===== config.mk =====
export PLATFORM = ihp-sg13g2
export DESIGN_NAME = control_sequencer_flat
export DESIGN_NICKNAME = d
export VERILOG_FILES = /design/src/rtl/control_sequencer_if.sv /design/src/rtl/control_sequencer.sv /design/src/flat_wrapper.sv
export SDC_FILE = /design/constraint.sdc
export NUM_CORES = 1
export LEC_CHECK = 0
export ABC_AREA = 1
export BUFFER_PORTS_ARGS = -buffer_cell sg13g2_buf_2
export CAP_MARGIN = 20
export CORE_AREA = 24 24 87 90
export DETAILED_ROUTE_END_ITERATION = 8
export DIE_AREA = 0 0 111 114
export PLACE_DENSITY = 0.56
export SLEW_MARGIN = 25
export SYNTH_ARGS = -nofsm -noshare
export SYNTH_HDL_FRONTEND = slang
export SYNTH_SLANG_ARGS = --single-unit

===== constraint.sdc =====
create_clock -name Clock -period 1.5 [get_ports Clock]
set_clock_uncertainty 0.05 [all_clocks]
set_input_delay 0.375 -clock Clock [delete_from_list [all_inputs] [get_ports Clock]]
set_output_delay 0.375 -clock Clock [all_outputs]
set_load 0.05 [all_outputs]

===== src/rtl/control_sequencer_if.sv =====
// Control bundle between the sequencer and the datapath: the instruction
// register and halt request flow in, bus-drive/load enables and ALU select
// flow out.
interface control_sequencer_if;
  logic [31:0] IR;
  logic        Stop;
  logic        PCout, Zlowout, MDRout;
  logic        MARin, PCin, MDRin, IRin, Yin, ZLowIn;
  logic        IncPC, Read;
  logic [4:0]  ALU_op;
  logic        Gra, Grb, Grc, Rin, Rout, Cout;
  logic        Run;

  modport master (
    input  IR, Stop,
    output PCout, Zlowout, MDRout, MARin, PCin, MDRin, IRin, Yin, ZLowIn,
           IncPC, Read, ALU_op, Gra, Grb, Grc, Rin, Rout, Cout, Run
  );

  modport slave (
    output IR, Stop,
    input  PCout, Zlowout, MDRout, MARin, PCin, MDRin, IRin, Yin, ZLowIn,
           IncPC, Read, ALU_op, Gra, Grb, Grc, Rin, Rout, Cout, Run
  );
endinterface


===== src/rtl/control_sequencer.sv =====
// Moore control sequencer: three-step fetch (T0..T2), then a three-step
// execute (T3..T5) for reg-reg ALU ops and addi, or a Halt state. Outputs
// depend only on the current state and the opcode captured on leaving T2.
module control_sequencer (
  input  logic              Clock,
  input  logic              Clear,
  control_sequencer_if.master bus
);

  localparam logic [2:0] RESET_STATE = 3'd0;
  localparam logic [2:0] T0          = 3'd1;
  localparam logic [2:0] T1          = 3'd2;
  localparam logic [2:0] T2          = 3'd3;
  localparam logic [2:0] T3          = 3'd4;
  localparam logic [2:0] T4          = 3'd5;
  localparam logic [2:0] T5          = 3'd6;
  localparam logic [2:0] HALT        = 3'd7;

  localparam logic [4:0] OP_ADD  = 5'b00011;
  localparam logic [4:0] OP_SUB  = 5'b00100;
  localparam logic [4:0] OP_AND  = 5'b00101;
  localparam logic [4:0] OP_OR   = 5'b00110;
  localparam logic [4:0] OP_ADDI = 5'b01100;
  localparam logic [4:0] OP_HALT = 5'b11011;

  logic [2:0] state;
  logic [2:0] state_next;
  logic [4:0] opcode;
  logic [4:0] ir_op;

  // Opcodes that run the T3..T5 execute sequence.
  function automatic logic is_exec_op(input logic [4:0] op);
    return (op == OP_ADD) || (op == OP_SUB) || (op == OP_AND) ||
           (op == OP_OR)  || (op == OP_ADDI);
  endfunction

  assign ir_op = bus.IR[31:27];

  // Next-state selection; Stop is only honoured at the two instruction
  // boundaries (leaving T2 and leaving T5) so an instruction never stops
  // half-way through its register write.
  always_comb begin
    state_next = RESET_STATE;
    case (state)
      RESET_STATE: state_next = T0;
      T0:          state_next = T1;
      T1:          state_next = T2;
      T2: begin
        if (bus.Stop || ir_op == OP_HALT) state_next = HALT;
        else if (is_exec_op(ir_op))       state_next = T3;
        else                              state_next = T0;
      end
      T3:          state_next = T4;
      T4:          state_next = T5;
      T5:          state_next = bus.Stop ? HALT : T0;
      HALT:        state_next = HALT;
      default:     state_next = RESET_STATE;
    endcase
  end

  // State register; Clear aborts whatever is in flight.
  always_ff @(posedge Clock or posedge Clear) begin
    if (Clear) state <= RESET_STATE;
    else       state <= state_next;
  end

  // Capture the opcode on leaving T2 so later IR changes cannot disturb
  // the execute steps.
  always_ff @(posedge Clock or posedge Clear) begin
    if (Clear)           opcode <= 5'b00000;
    else if (state == T2) opcode <= ir_op;
  end

  // Output decode from state and captured opcode.
  always_comb begin
    bus.PCout   = 1'b0;
    bus.Zlowout = 1'b0;
    bus.MDRout  = 1'b0;
    bus.MARin   = 1'b0;
    bus.PCin    = 1'b0;
    bus.MDRin   = 1'b0;
    bus.IRin    = 1'b0;
    bus.Yin     = 1'b0;
    bus.ZLowIn  = 1'b0;
    bus.IncPC   = 1'b0;
    bus.Read    = 1'b0;
    bus.ALU_op  = 5'b00000;
    bus.Gra     = 1'b0;
    bus.Grb     = 1'b0;
    bus.Grc     = 1'b0;
    bus.Rin     = 1'b0;
    bus.Rout    = 1'b0;
    bus.Cout    = 1'b0;
    bus.Run     = 1'b1;
    case (state)
      T0: begin
        bus.PCout  = 1'b1;
        bus.MARin  = 1'b1;
        bus.IncPC  = 1'b1;
        bus.ZLowIn = 1'b1;
      end
      T1: begin
        bus.Zlowout = 1'b1;
        bus.PCin    = 1'b1;
        bus.Read    = 1'b1;
        bus.MDRin   = 1'b1;
      end
      T2: begin
        bus.MDRout = 1'b1;
        bus.IRin   = 1'b1;
      end
      T3: begin
        bus.Grb  = 1'b1;
        bus.Rout = 1'b1;
        bus.Yin  = 1'b1;
      end
      T4: begin
        bus.ZLowIn = 1'b1;
        if (opcode == OP_ADDI) begin
          bus.Cout   = 1'b1;
          bus.ALU_op = OP_ADD;
        end else begin
          bus.Grc    = 1'b1;
          bus.Rout   = 1'b1;
          bus.ALU_op = opcode;
        end
      end
      T5: begin
        bus.Zlowout = 1'b1;
        bus.Gra     = 1'b1;
        bus.Rin     = 1'b1;
      end
      HALT:    bus.Run = 1'b0;
      default: ;
    endcase
  end

endmodule


===== src/flat_wrapper.sv =====
// flat-port wrapper written by rule: the top's interface ports become plain ports
module control_sequencer_flat 
  (Clock, Clear, bus_IR, bus_Stop, bus_PCout, bus_Zlowout, bus_MDRout, bus_MARin, bus_PCin, bus_MDRin, bus_IRin, bus_Yin, bus_ZLowIn, bus_IncPC, bus_Read, bus_ALU_op, bus_Gra, bus_Grb, bus_Grc, bus_Rin, bus_Rout, bus_Cout, bus_Run);
  control_sequencer_if bus_i ();
  input  logic Clock;
  input  logic Clear;
  input wire logic [$bits(bus_i.IR)-1:0] bus_IR;
  input wire logic [$bits(bus_i.Stop)-1:0] bus_Stop;
  output wire logic [$bits(bus_i.PCout)-1:0] bus_PCout;
  output wire logic [$bits(bus_i.Zlowout)-1:0] bus_Zlowout;
  output wire logic [$bits(bus_i.MDRout)-1:0] bus_MDRout;
  output wire logic [$bits(bus_i.MARin)-1:0] bus_MARin;
  output wire logic [$bits(bus_i.PCin)-1:0] bus_PCin;
  output wire logic [$bits(bus_i.MDRin)-1:0] bus_MDRin;
  output wire logic [$bits(bus_i.IRin)-1:0] bus_IRin;
  output wire logic [$bits(bus_i.Yin)-1:0] bus_Yin;
  output wire logic [$bits(bus_i.ZLowIn)-1:0] bus_ZLowIn;
  output wire logic [$bits(bus_i.IncPC)-1:0] bus_IncPC;
  output wire logic [$bits(bus_i.Read)-1:0] bus_Read;
  output wire logic [$bits(bus_i.ALU_op)-1:0] bus_ALU_op;
  output wire logic [$bits(bus_i.Gra)-1:0] bus_Gra;
  output wire logic [$bits(bus_i.Grb)-1:0] bus_Grb;
  output wire logic [$bits(bus_i.Grc)-1:0] bus_Grc;
  output wire logic [$bits(bus_i.Rin)-1:0] bus_Rin;
  output wire logic [$bits(bus_i.Rout)-1:0] bus_Rout;
  output wire logic [$bits(bus_i.Cout)-1:0] bus_Cout;
  output wire logic [$bits(bus_i.Run)-1:0] bus_Run;
  assign bus_i.IR = bus_IR;
  assign bus_i.Stop = bus_Stop;
  assign bus_PCout = bus_i.PCout;
  assign bus_Zlowout = bus_i.Zlowout;
  assign bus_MDRout = bus_i.MDRout;
  assign bus_MARin = bus_i.MARin;
  assign bus_PCin = bus_i.PCin;
  assign bus_MDRin = bus_i.MDRin;
  assign bus_IRin = bus_i.IRin;
  assign bus_Yin = bus_i.Yin;
  assign bus_ZLowIn = bus_i.ZLowIn;
  assign bus_IncPC = bus_i.IncPC;
  assign bus_Read = bus_i.Read;
  assign bus_ALU_op = bus_i.ALU_op;
  assign bus_Gra = bus_i.Gra;
  assign bus_Grb = bus_i.Grb;
  assign bus_Grc = bus_i.Grc;
  assign bus_Rin = bus_i.Rin;
  assign bus_Rout = bus_i.Rout;
  assign bus_Cout = bus_i.Cout;
  assign bus_Run = bus_i.Run;
  control_sequencer u_core (.Clock(Clock), .Clear(Clear), .bus(bus_i));
endmodule

==> impl_metrics.csv, run 1 <==
group,metric,value,unit
clock_network,cts_inserted_buffers,3,
clock_network,clock_path_buffers,2,
synthesis,synth.top_cells.by_count,"nor2_1 (14), inv_1 (12), nand2_1 (11), dfrbpq_1 (8), buf_1 (7)",
floorplan,fp-row-count,16,
synthesis,post-synth-top-count-cell,"nor2_1",
sta,finalCritPeriodShare,92.8,%
worst_setup_path,critPathLaunch,"u_core.state[2]",
detailed_routing,vias,533,
global_route,grt.total_usage,2.74,%
sta,tightest_slew,228,ps
sta,fin_crit,1390,ps
power,leakagePower,159,nW
synthesis,syn_nets,120,
synthesis,yosysTopAreaCell,"dfrbpq_1",
global_route,grt_antenna_before_repair,0,
cells_and_area,n_fill_cell,267,
cells_and_area,final_util,35.3,%
worst_setup_path,rr_worst_depth,6,
cells_and_area,antennaDiodeCount,0,
worst_setup_path,required,1070,ps
worst_setup_path,cpMaxStageDelayCell,"dfrbpq_2",
clock_network,cts_setup_buffers,0,
detailed_routing,drcViolationCount,0,
cells_and_area,drive_above_1_share,42.0,%
clock_network,htreeDepth,1,
worst_setup_path,r2r_setup_slack,410,ps
clock_network,cts_sinks,8,
worst_setup_path,cp_top_family,"buffers and inverters",
floorplan,die_x,111,µm
sta,maxSlewViolCount,0,
worst_setup_path,crit_path_frequent_cell,"inv_1",
worst_setup_path,cp.depth,7,
sta,fmax,719,MHz
sta,whs,280,ps
clock_network,cts-root-buf,"buf_2",
placement,portBuffers,30,
clock_network,ctsHoldBuffers,0,
placement,gp_congestion,0.516,
cells_and_area,instances_no_fill,112,
worst_setup_path,path_class,"reg2out",
worst_setup_path,crit_chain,"inv_2 -> nor2_1 -> inv_1 -> nor2_2 -> inv_1 -> a21oi_1 -> buf_8",
worst_setup_path,max_stage_delay,230,ps
detailed_routing,totalWireLength,2370,µm
cells_and_area,area_growth_syn_to_layout,29.2,%
cells_and_area,final_net_count,149,
cells_and_area,final_area,0.00134,mm²
worst_setup_path,cp-end-kind,"output port",
clock_network,clk_pin_slew_worst_paths,40,ps
global_route,overflow,0,
worst_setup_path,rr_endpoint,"u_core.opcode[4]",
worst_setup_path,crit_buf_inv,4,
job,cap_violations,0,
worst_setup_path,r2r_start,"u_core.state[0]",
synthesis,synth-seq-area-share,37.8,%
sta,setup-violations-final,0,
worst_setup_path,endpoint,"bus_ALU_op[1]",
synthesis,synth_top_area_share,37.8,%
floorplan,io_pins,58,
synthesis,netlist_area,0.00104,mm²
synthesis,ys.flop_type,"dfrbpq_1",
power,ir_drop,0.473,mV
synthesis,postSynthRegisterBits,8,
sta,hold_viol_final,0,
detailed_routing,dr.pass1.iters,4,
placement,placedCellCount,109,
worst_setup_path,cp-start-kind,"flop",
sta,fanout_violations,0,
detailed_routing,ant_nets,0,
synthesis,synth_cells,85,
clock_network,cts_tree,"done",
placement,placed_cell_area,0.00125,mm²
detailed_routing,vias_per_cell,4.76,
synthesis,syn_area_per_cell,12.2,µm²
floorplan,initial_utilization,27.3,%
synthesis,synth_cell_type_count,18,
placement,hpwl,2080,µm
clock_network,cts_resized,0,
worst_setup_path,cp.arrival,970,ps
floorplan,dieHeight,114,µm
sta,rsz0062_at_grt,"yes",
status,status,"finished, final reports clean",
sta,max-slew-margin-rel,90.9,%
global_route,grt_max_degree,9,
synthesis,ys_top_cells_by_area,"dfrbpq_1 (38%), nor2_1 (9.8%), nand2_1 (7.7%), inv_1 (6.3%), nand2_2 (5.2%)",
floorplan,dieArea,0.0127,mm²
worst_setup_path,path_max_fanout,6,
floorplan,n_tap_cell,0,
floorplan,core_area,0.00380,mm²
clock_network,insertion_delay,150,ps
detailed_routing,dr.first_iter.drc_count,26,
detailed_routing,wl_per_cell,21.2,µm
global_route,grt_pass1_wl,3610,µm
power,p_per_area,266,mW/mm²
synthesis,yosys_warnings,1,
global_route,grt_pass1_vias,595,
worst_hold_path,hold_path.class,"reg2reg",
worst reg2reg max path, stage by stage (launching register included):
cell,delay [ps]
dfrbpq_1,290
inv_8,60
nor3_2,110
buf_1,150
buf_1,190
nand2_2,70
o21ai_1,40
final cells by class:
cell class | instances | area (µm²) | area share [%]
Sequential cell | 8 | 394 | 29.4
Multi-Input combinational cell | 54 | 477 | 35.6
Clock buffer | 3 | 27.2 | 2.03
Inverter | 15 | 102 | 7.58
Timing Repair Buffer | 32 | 341 | 25.4
per-stage QoR:
step	total power, mW	TNS [ps]	setup WS, ps
floorplan	0.268	-422	-95.0
global route	0.371	-37.9	-28.8
finish	0.356	0	109
global placement	0.279	0	226
CTS	0.358	0	27.2
detailed placement	0.279	0	207
where the power goes:
group	total [mW]	internal, mW	switching [mW]
clock network	0.0803	0.0394	0.0407
registers	0.257	0.257	0
logic	0.0193	0.00826	0.0110
how the worst min path moves through the flow:
stage | from | cells after the start | end
2_1_floorplan | u_core.opcode[2] | 2 | u_core.opcode[2]
3_3_place_gp | u_core.opcode[2] | 2 | u_core.opcode[2]
3_5_place_dp | u_core.opcode[2] | 2 | u_core.opcode[2]
4_1_cts | u_core.opcode[2] | 2 | u_core.opcode[2]
5_1_grt | u_core.opcode[3] | 2 | u_core.opcode[3]
6_report | u_core.opcode[0] | 2 | u_core.opcode[0]
layer usage:
| metal | GRT usage [%] | up-vias | share of wire [%] | wire length [µm] |
|---|---|---|---|---|
| Metal4 | 0 | 0 | 0.084 | 2 |
| Metal3 | 3.52 | 2 | 37 | 868 |
| Metal1 | - | 318 | - | - |
| Metal5 | 0 | - | 0 | 0 |
| Metal2 | 8.10 | 213 | 63 | 1500 |
layout by cell type, fill, tap and decap left out:
cell / instances
nand2_1: 11
buf_1: 2
nor2_1: 12
inv_8: 1
nand3_1: 6
o21ai_1: 5
dfrbpq_1: 7
inv_2: 1
nor3_2: 2
dfrbpq_2: 1
buf_4: 2
nand2_2: 5
inv_1: 12
inv_4: 1
nor2_2: 3
buf_8: 3
nor2b_1: 2
nor3_1: 4
buf_2: 28
a21oi_1: 3
nand2b_1: 1
logic make-up (layout without fill, tap and decap cells):
kind of cell,count (synthesis),count (layout),share of synthesized area (%)
AOI/OAI and AO/OA,8,8,6.99
DFF,8,8,37.8
buffers and inverters,23,50,17.0
and+or+nand+nor,46,46,38.3
flip-flops by register name (all words and copies together), names as in the netlist:
register       count
u_core.opcode      5
u_core.state       3
Power figures use the tool's default switching activity.
==> run 2, diff against run 1 <==
--- a/config.mk
+++ b/config.mk
@@ -5,13 +5,13 @@
 export SDC_FILE = /design/constraint.sdc
 export NUM_CORES = 1
 export LEC_CHECK = 0
-export ABC_AREA = 1
 export BUFFER_PORTS_ARGS = -buffer_cell sg13g2_buf_2
 export CAP_MARGIN = 20
 export CORE_AREA = 24 24 87 90
+export CTS_CLUSTER_SIZE = 8
 export DETAILED_ROUTE_END_ITERATION = 8
 export DIE_AREA = 0 0 111 114
-export PLACE_DENSITY = 0.56
+export PLACE_DENSITY = 0.53
 export SLEW_MARGIN = 25
 export SYNTH_ARGS = -nofsm -noshare
 export SYNTH_HDL_FRONTEND = slang
==> impl_metrics.csv, run 2 <==
group,metric,value,unit
worst_hold_path,min_from,"u_core.opcode[3]",
synthesis,syn_area_per_cell,13.9,µm²
synthesis,netlist_area,945,µm²
clock_network,cts_tree,"done",
worst_setup_path,cp.arrival,970,ps
clock_network,cts-root-buf,"buf_2",
global_route,grt_pass1_vias,529,
clock_network,cts_sinks,8,
synthesis,post-synth-top-count-cell,"nor2_1",
synthesis,synth_cell_type_count,20,
synthesis,synth_cells,68,
power,leakagePower,167,nW
synthesis,synth_comb_area_leader,"simple AND/OR/NAND/NOR gates",
detailed_routing,totalWireLength,2290,µm
worst_setup_path,cp-start-kind,"flop",
placement,placedCellCount,93,
worst_setup_path,cp-end-kind,"output port",
worst_setup_path,endpoint,"bus_Rout",
sta,fanout_violations,0,
synthesis,synthSimpleGateAreaFrac,24.2,%
sta,setup_tns,0,ps
global_route,use_metal4,0,%
floorplan,n_tap_cell,0,
placement,portBuffers,30,
synthesis,yosys.area_share.xor_xnor,0,%
synthesis,synth-compound-area-share,12.5,%
sta,setup-violations-final,0,
floorplan,die_x,111,µm
cells_and_area,antennaDiodeCount,0,
floorplan,initial_utilization,24.9,%
worst_hold_path,hold_path.class,"reg2reg",
worst_setup_path,rr_worst_depth,4,
cells_and_area,area_growth_syn_to_layout,29.8,%
worst_setup_path,crit_buf_inv,1,
sta,rsz0062_at_grt,"no",
detailed_routing,dr.pass1.iters,4,
worst_setup_path,path_max_fanout,4,
synthesis,yosys_warnings,1,
synthesis,yosysTopAreaCell,"dfrbpq_1",
clock_network,insertion_delay,150,ps
synthesis,synth-seq-area-share,41.5,%
floorplan,dieArea,0.0127,mm²
cells_and_area,layout_common_cells,"buf_2 (34), inv_1 (8), nor2_1 (8), dfrbpq_1 (8), a21oi_1 (7)",
global_route,gr-usage-metal3,4.21,%
detailed_routing,drcViolationCount,0,
floorplan,fp-row-count,16,
sta,tightest_slew,202,ps
synthesis,ys_top_cells_by_area,"dfrbpq_1 (41%), mux2_1 (7.7%), nor2_1 (6.9%), a21oi_1 (6.7%), buf_1 (5.4%)",
cells_and_area,layout_commonest_cell,"buf_2",
worst_setup_path,cpMaxStageDelayCell,"dfrbpq_1",
clock_network,clk_pin_slew_worst_paths,40,ps
power,p_per_area,1000,mW/mm²
synthesis,ys.flop_type,"dfrbpq_1",
global_route,grt_antenna_before_repair,0,
cells_and_area,final_net_count,134,
synthesis,synthMuxAreaShare,9.79,%
sta,hold_viol_final,0,
floorplan,core_area,0.00380,mm²
global_route,grt_util_metal2,6.13,%
cells_and_area,largest_reg_flops,5,
synthesis,syn_nets,103,
detailed_routing,vias_per_cell,5.22,
synthesis,postSynthRegisterBits,8,
global_route,grt_pass1_wl,3410,µm
worst_setup_path,cp.depth,5,
clock_network,htreeDepth,1,
clock_network,cts_inserted_buffers,3,
placement,gp_congestion,0.519,
power,ir_drop,2.14,mV
worst_setup_path,critPathLaunch,"u_core.opcode[0]",
cells_and_area,drive_above_1_share,41.2,%
worst_setup_path,max_stage_delay,200,ps
detailed_routing,vias,506,
detailed_routing,dr.first_iter.drc_count,26,
detailed_routing,wl_per_cell,23.6,µm
sta,fin_crit,1400,ps
worst_setup_path,crit_chain,"nor3_2 -> nand3_1 -> nor2b_2 -> or2_1 -> buf_2",
cells_and_area,top_regs,"u_core.opcode: 5 flops, u_core.state: 3 flops",
synthesis,synth.top_cells.by_count,"nor2_1 (9), dfrbpq_1 (8), inv_1 (8), a21oi_1 (7), buf_1 (7)",
global_route,grt_busiest_layer,"Metal2",
worst_hold_path,worstHoldPathCells,1,
global_route,grt.total_usage,2.52,%
cells_and_area,instances_no_fill,97,
synthesis,synth_top_area_share,41.5,%
clock_network,ctsHoldBuffers,0,
worst_setup_path,rr_endpoint,"u_core.opcode[2]",
cells_and_area,regMostFlops,"u_core.opcode",
sta,finalCritPeriodShare,93.0,%
status,status,"finished, final reports clean",
sta,fmax,717,MHz
floorplan,io_pins,58,
job,cap_violations,0,
power,finalPower,1.23,mW
worst_setup_path,cp_top_family,"simple AND/OR/NAND/NOR gates",
placement,hpwl,2000,µm
detailed_routing,ant_nets,0,
floorplan,dieHeight,114,µm
sta,maxSlewViolCount,0,
global_route,overflow,0,
sta,max-slew-margin-rel,92.0,%
worst_setup_path,required,1070,ps
clock_network,clock_path_buffers,2,
worst_setup_path,r2r_start,"u_core.state[0]",
global_route,grt_max_degree,9,
worst_setup_path,r2r_setup_slack,520,ps
worst_setup_path,path_class,"reg2out",
## run 2: cell count changes after synthesis, moves of 2 or more
cell	delta
nand2_1	-8
nand2_2	-5
nor2_1	-5
a21oi_1	+4
and2_1	+4
inv_1	-4
mux2_1	+4
nor3_1	-3
nand3_1	-2
nor2b_1	-2
o21ai_1	-2
or2_1	+2
## run 2: cell type report
cell class | instances | area (µm²)
repair buffers | 34 | 303
clock buffers | 3 | 27.2
inverters | 9 | 54.4
fillers | 262 | 2580
flip-flops and latches | 8 | 392
multi-input cells | 43 | 450
## run 2: worst min path at each step
stage	slack, ps	end
after floorplan	260	u_core.opcode[3]
after global placement	280	u_core.opcode[3]
after detailed placement	290	u_core.opcode[3]
after CTS	300	u_core.opcode[3]
after global routing	320	u_core.opcode[3]
final	290	u_core.opcode[3]
## run 2: kinds of logic after synthesis
group / after synthesis
AO/OA/AOI/OAI: 12
buffers and inverters: 17
flip-flops: 8
multiplexers: 5
AND/OR/NAND/NOR: 26
## run 2: layer usage
layer,vias to the layer above,part of all wire [%],wire length (µm)
Metal2,223,52,1190
Metal3,3,48,1090
Metal1,280,-,-
Metal4,0,0.087,2
Metal5,-,0,0
## run 2: timing repair
item,in CTS,in global routing
endpoints found under the setup margin,0,3
resized for setup,0,0
setup buffers,0,1
## run 2: per-stage QoR
stage / worst slack, ps / hold slack (ps) / cell area (µm²) / utilization, %
2_1_floorplan: 3.93 / 258 / 956 / -
3_3_place_gp: 241 / 282 / 1190 / 31.3
3_5_place_dp: 226 / 285 / 1190 / 31.3
4_1_cts: 46.2 / 298 / 1220 / 32.0
5_1_grt: 1.76 / 320 / 1230 / 32.3
6_report: 104 / 286 / 1230 / 32.3
## run 2: where the power goes
group	internal, mW	switching, mW
Clock	0.0394	0.0426
Combinational	0.224	0.450
Sequential	0.421	0.0529
Total	0.684	0.545
==> run 3, diff against run 2 <==
--- a/config.mk
+++ b/config.mk
@@ -7,11 +7,13 @@
 export LEC_CHECK = 0
 export BUFFER_PORTS_ARGS = -buffer_cell sg13g2_buf_2
 export CAP_MARGIN = 20
+export CELL_PAD_IN_SITES_DETAIL_PLACEMENT = 0
+export CELL_PAD_IN_SITES_GLOBAL_PLACEMENT = 1
 export CORE_AREA = 24 24 87 90
 export CTS_CLUSTER_SIZE = 8
 export DETAILED_ROUTE_END_ITERATION = 8
 export DIE_AREA = 0 0 111 114
-export PLACE_DENSITY = 0.53
+export PLACE_DENSITY = 0.75
 export SLEW_MARGIN = 25
 export SYNTH_ARGS = -nofsm -noshare
 export SYNTH_HDL_FRONTEND = slang
==> impl_metrics.csv, run 3 (synthesized netlist as in run 2, its figures left out) <==
group,metric,value,unit
status,status,"finished, final reports clean",
cells_and_area,layout_commonest_cell,"buf_2",
power,finalPower,1.24,mW
global_route,grt_pass1_wl,3360,µm
power,leakagePower,166,nW
floorplan,core_area,0.00380,mm²
worst_hold_path,worstHoldPathCells,1,
placement,hpwl,1950,µm
power,ir_drop,4.93,mV
sta,finalCritPeriodShare,92.9,%
detailed_routing,wl_per_cell,23.4,µm
sta,maxSlewViolCount,0,
cells_and_area,multiInputGateArea,450,µm²
detailed_routing,dr.first_iter.drc_count,15,
floorplan,io_pins,58,
floorplan,fp-row-count,16,
sta,fmax,717,MHz
worst_setup_path,path_class,"reg2out",
worst_setup_path,cp.arrival,970,ps
global_route,grt.total_usage,2.47,%
worst_setup_path,r2r_setup_slack,500,ps
clock_network,cts_inserted_buffers,3,
clock_network,htreeDepth,1,
detailed_routing,wl_metal3,1090,µm
cells_and_area,antennaDiodeCount,0,
detailed_routing,vias_per_cell,5.11,
global_route,overflow,0,
detailed_routing,wl_metal4,0,µm
detailed_routing,vias,496,
sta,hold_viol_final,0,
worst_setup_path,required,1070,ps
cells_and_area,seqCellArea,392,µm²
cells_and_area,largest_reg_flops,5,
placement,portBuffers,30,
detailed_routing,ant_nets,0,
clock_network,cts_tree,"done",
sta,tightest_slew,191,ps
floorplan,n_tap_cell,0,
worst_setup_path,r2r_start,"u_core.state[0]",
cells_and_area,top_regs,"u_core.opcode: 5 flops, u_core.state: 3 flops",
worst_setup_path,rr_worst_depth,4,
floorplan,dieHeight,114,µm
cells_and_area,drive_above_1_share,41.2,%
global_route,grt_pass1_vias,519,
cells_and_area,final_net_count,134,
floorplan,initial_utilization,24.9,%
clock_network,cts_sinks,8,
placement,gp_congestion,0.506,
clock_network,clock_path_buffers,2,
cells_and_area,n_fill_cell,272,
worst_setup_path,crit_chain,"nor3_2 -> nand3_1 -> nor2b_2 -> or2_1 -> buf_2",
floorplan,dieArea,0.0127,mm²
sta,fin_crit,1390,ps
clock_network,cts-root-buf,"buf_2",
global_route,grt_antenna_before_repair,0,
detailed_routing,wl_metal2,1180,µm
clock_network,ctsHoldBuffers,0,
detailed_routing,totalWireLength,2270,µm
cells_and_area,regMostFlops,"u_core.opcode",
worst_setup_path,endpoint,"bus_Rout",
sta,max-slew-margin-rel,92.4,%
sta,setup-violations-final,0,
floorplan,die_x,111,µm
worst_setup_path,path_max_fanout,4,
worst_setup_path,max_stage_delay,200,ps
worst_setup_path,rr_endpoint,"u_core.opcode[2]",
worst_setup_path,critPathLaunch,"u_core.opcode[0]",
cells_and_area,area_growth_syn_to_layout,30.3,%
detailed_routing,drcViolationCount,0,
worst_setup_path,cpMaxStageDelayCell,"dfrbpq_1",
job,cap_violations,0,
worst_setup_path,cp-start-kind,"flop",
global_route,grt_max_degree,9,
detailed_routing,dr.pass1.iters,4,
sta,rsz0062_at_grt,"no",
cells_and_area,layout_common_cells,"buf_2 (33), inv_1 (8), nor2_1 (8), dfrbpq_1 (8), a21oi_1 (7)",
clock_network,clk_pin_slew_worst_paths,40,ps
sta,fanout_violations,0,
power,p_per_area,1000,mW/mm²
sta,setup_tns,0,ps
worst_hold_path,hold_path.class,"reg2reg",
worst_setup_path,cp-end-kind,"output port",
clock_network,insertion_delay,150,ps
==> run 3: where the power goes <==
| part | internal (mW) | switching [mW] |
|---|---|---|
| combinational | 0.229 | 0.454 |
| sequential | 0.421 | 0.0534 |
| clock | 0.0394 | 0.0403 |
| total | 0.689 | 0.548 |
==> run 3: layout make-up <==
type / instances / area share, %
multi-input cells: 43 / 36.5
flip-flops and latches: 8 / 31.8
repair buffers: 34 / 25.0
inverters: 9 / 4.42
clock buffers: 3 / 2.21
==> run 3: per-layer routing <==
| layer | vias to the layer above | track usage (%) |
|---|---|---|
| Metal5 | - | 0 |
| Metal4 | 0 | 0 |
| Metal3 | 2 | 4.09 |
| Metal2 | 213 | 6.05 |
| Metal1 | 281 | - |
==> run 3: through the flow <==
stage | cells | hold slack [ps] | utilization (%) | instance area (µm²) | setup slack, ps
2_1_floorplan | 68 | 258 | - | 956 | 3.93
3_3_place_gp | 93 | 280 | 31.3 | 1190 | 239
3_5_place_dp | 93 | 280 | 31.3 | 1190 | 227
4_1_cts | 96 | 291 | 32.0 | 1220 | 51.5
5_1_grt | 97 | 308 | 32.4 | 1230 | 34.1
6_report | 97 | 288 | 32.4 | 1230 | 106
==> run 3: how the worst min path moves through the flow <==
stage	start	to	slack, ps
CTS	u_core.opcode[3]	u_core.opcode[3]	290
global route	u_core.opcode[3]	u_core.opcode[3]	310
detailed placement	u_core.opcode[3]	u_core.opcode[3]	280
global placement	u_core.opcode[3]	u_core.opcode[3]	280
finish	u_core.opcode[3]	u_core.opcode[3]	290
floorplan	u_core.opcode[3]	u_core.opcode[3]	260
==> run 3: worst max-delay path: cells and delay by family, from the launching register on <==
kind	cells	cell delay [ps]
AND/OR/NAND/NOR	4	490
flip-flops	1	200
buffers and inverters	1	130
==> run 3: timing repair <==
| action | CTS | global route |
|---|---|---|
| setup endpoints to repair | 0 | 3 |
| resized for setup | 0 | 0 |
| setup buffers | 0 | 1 |
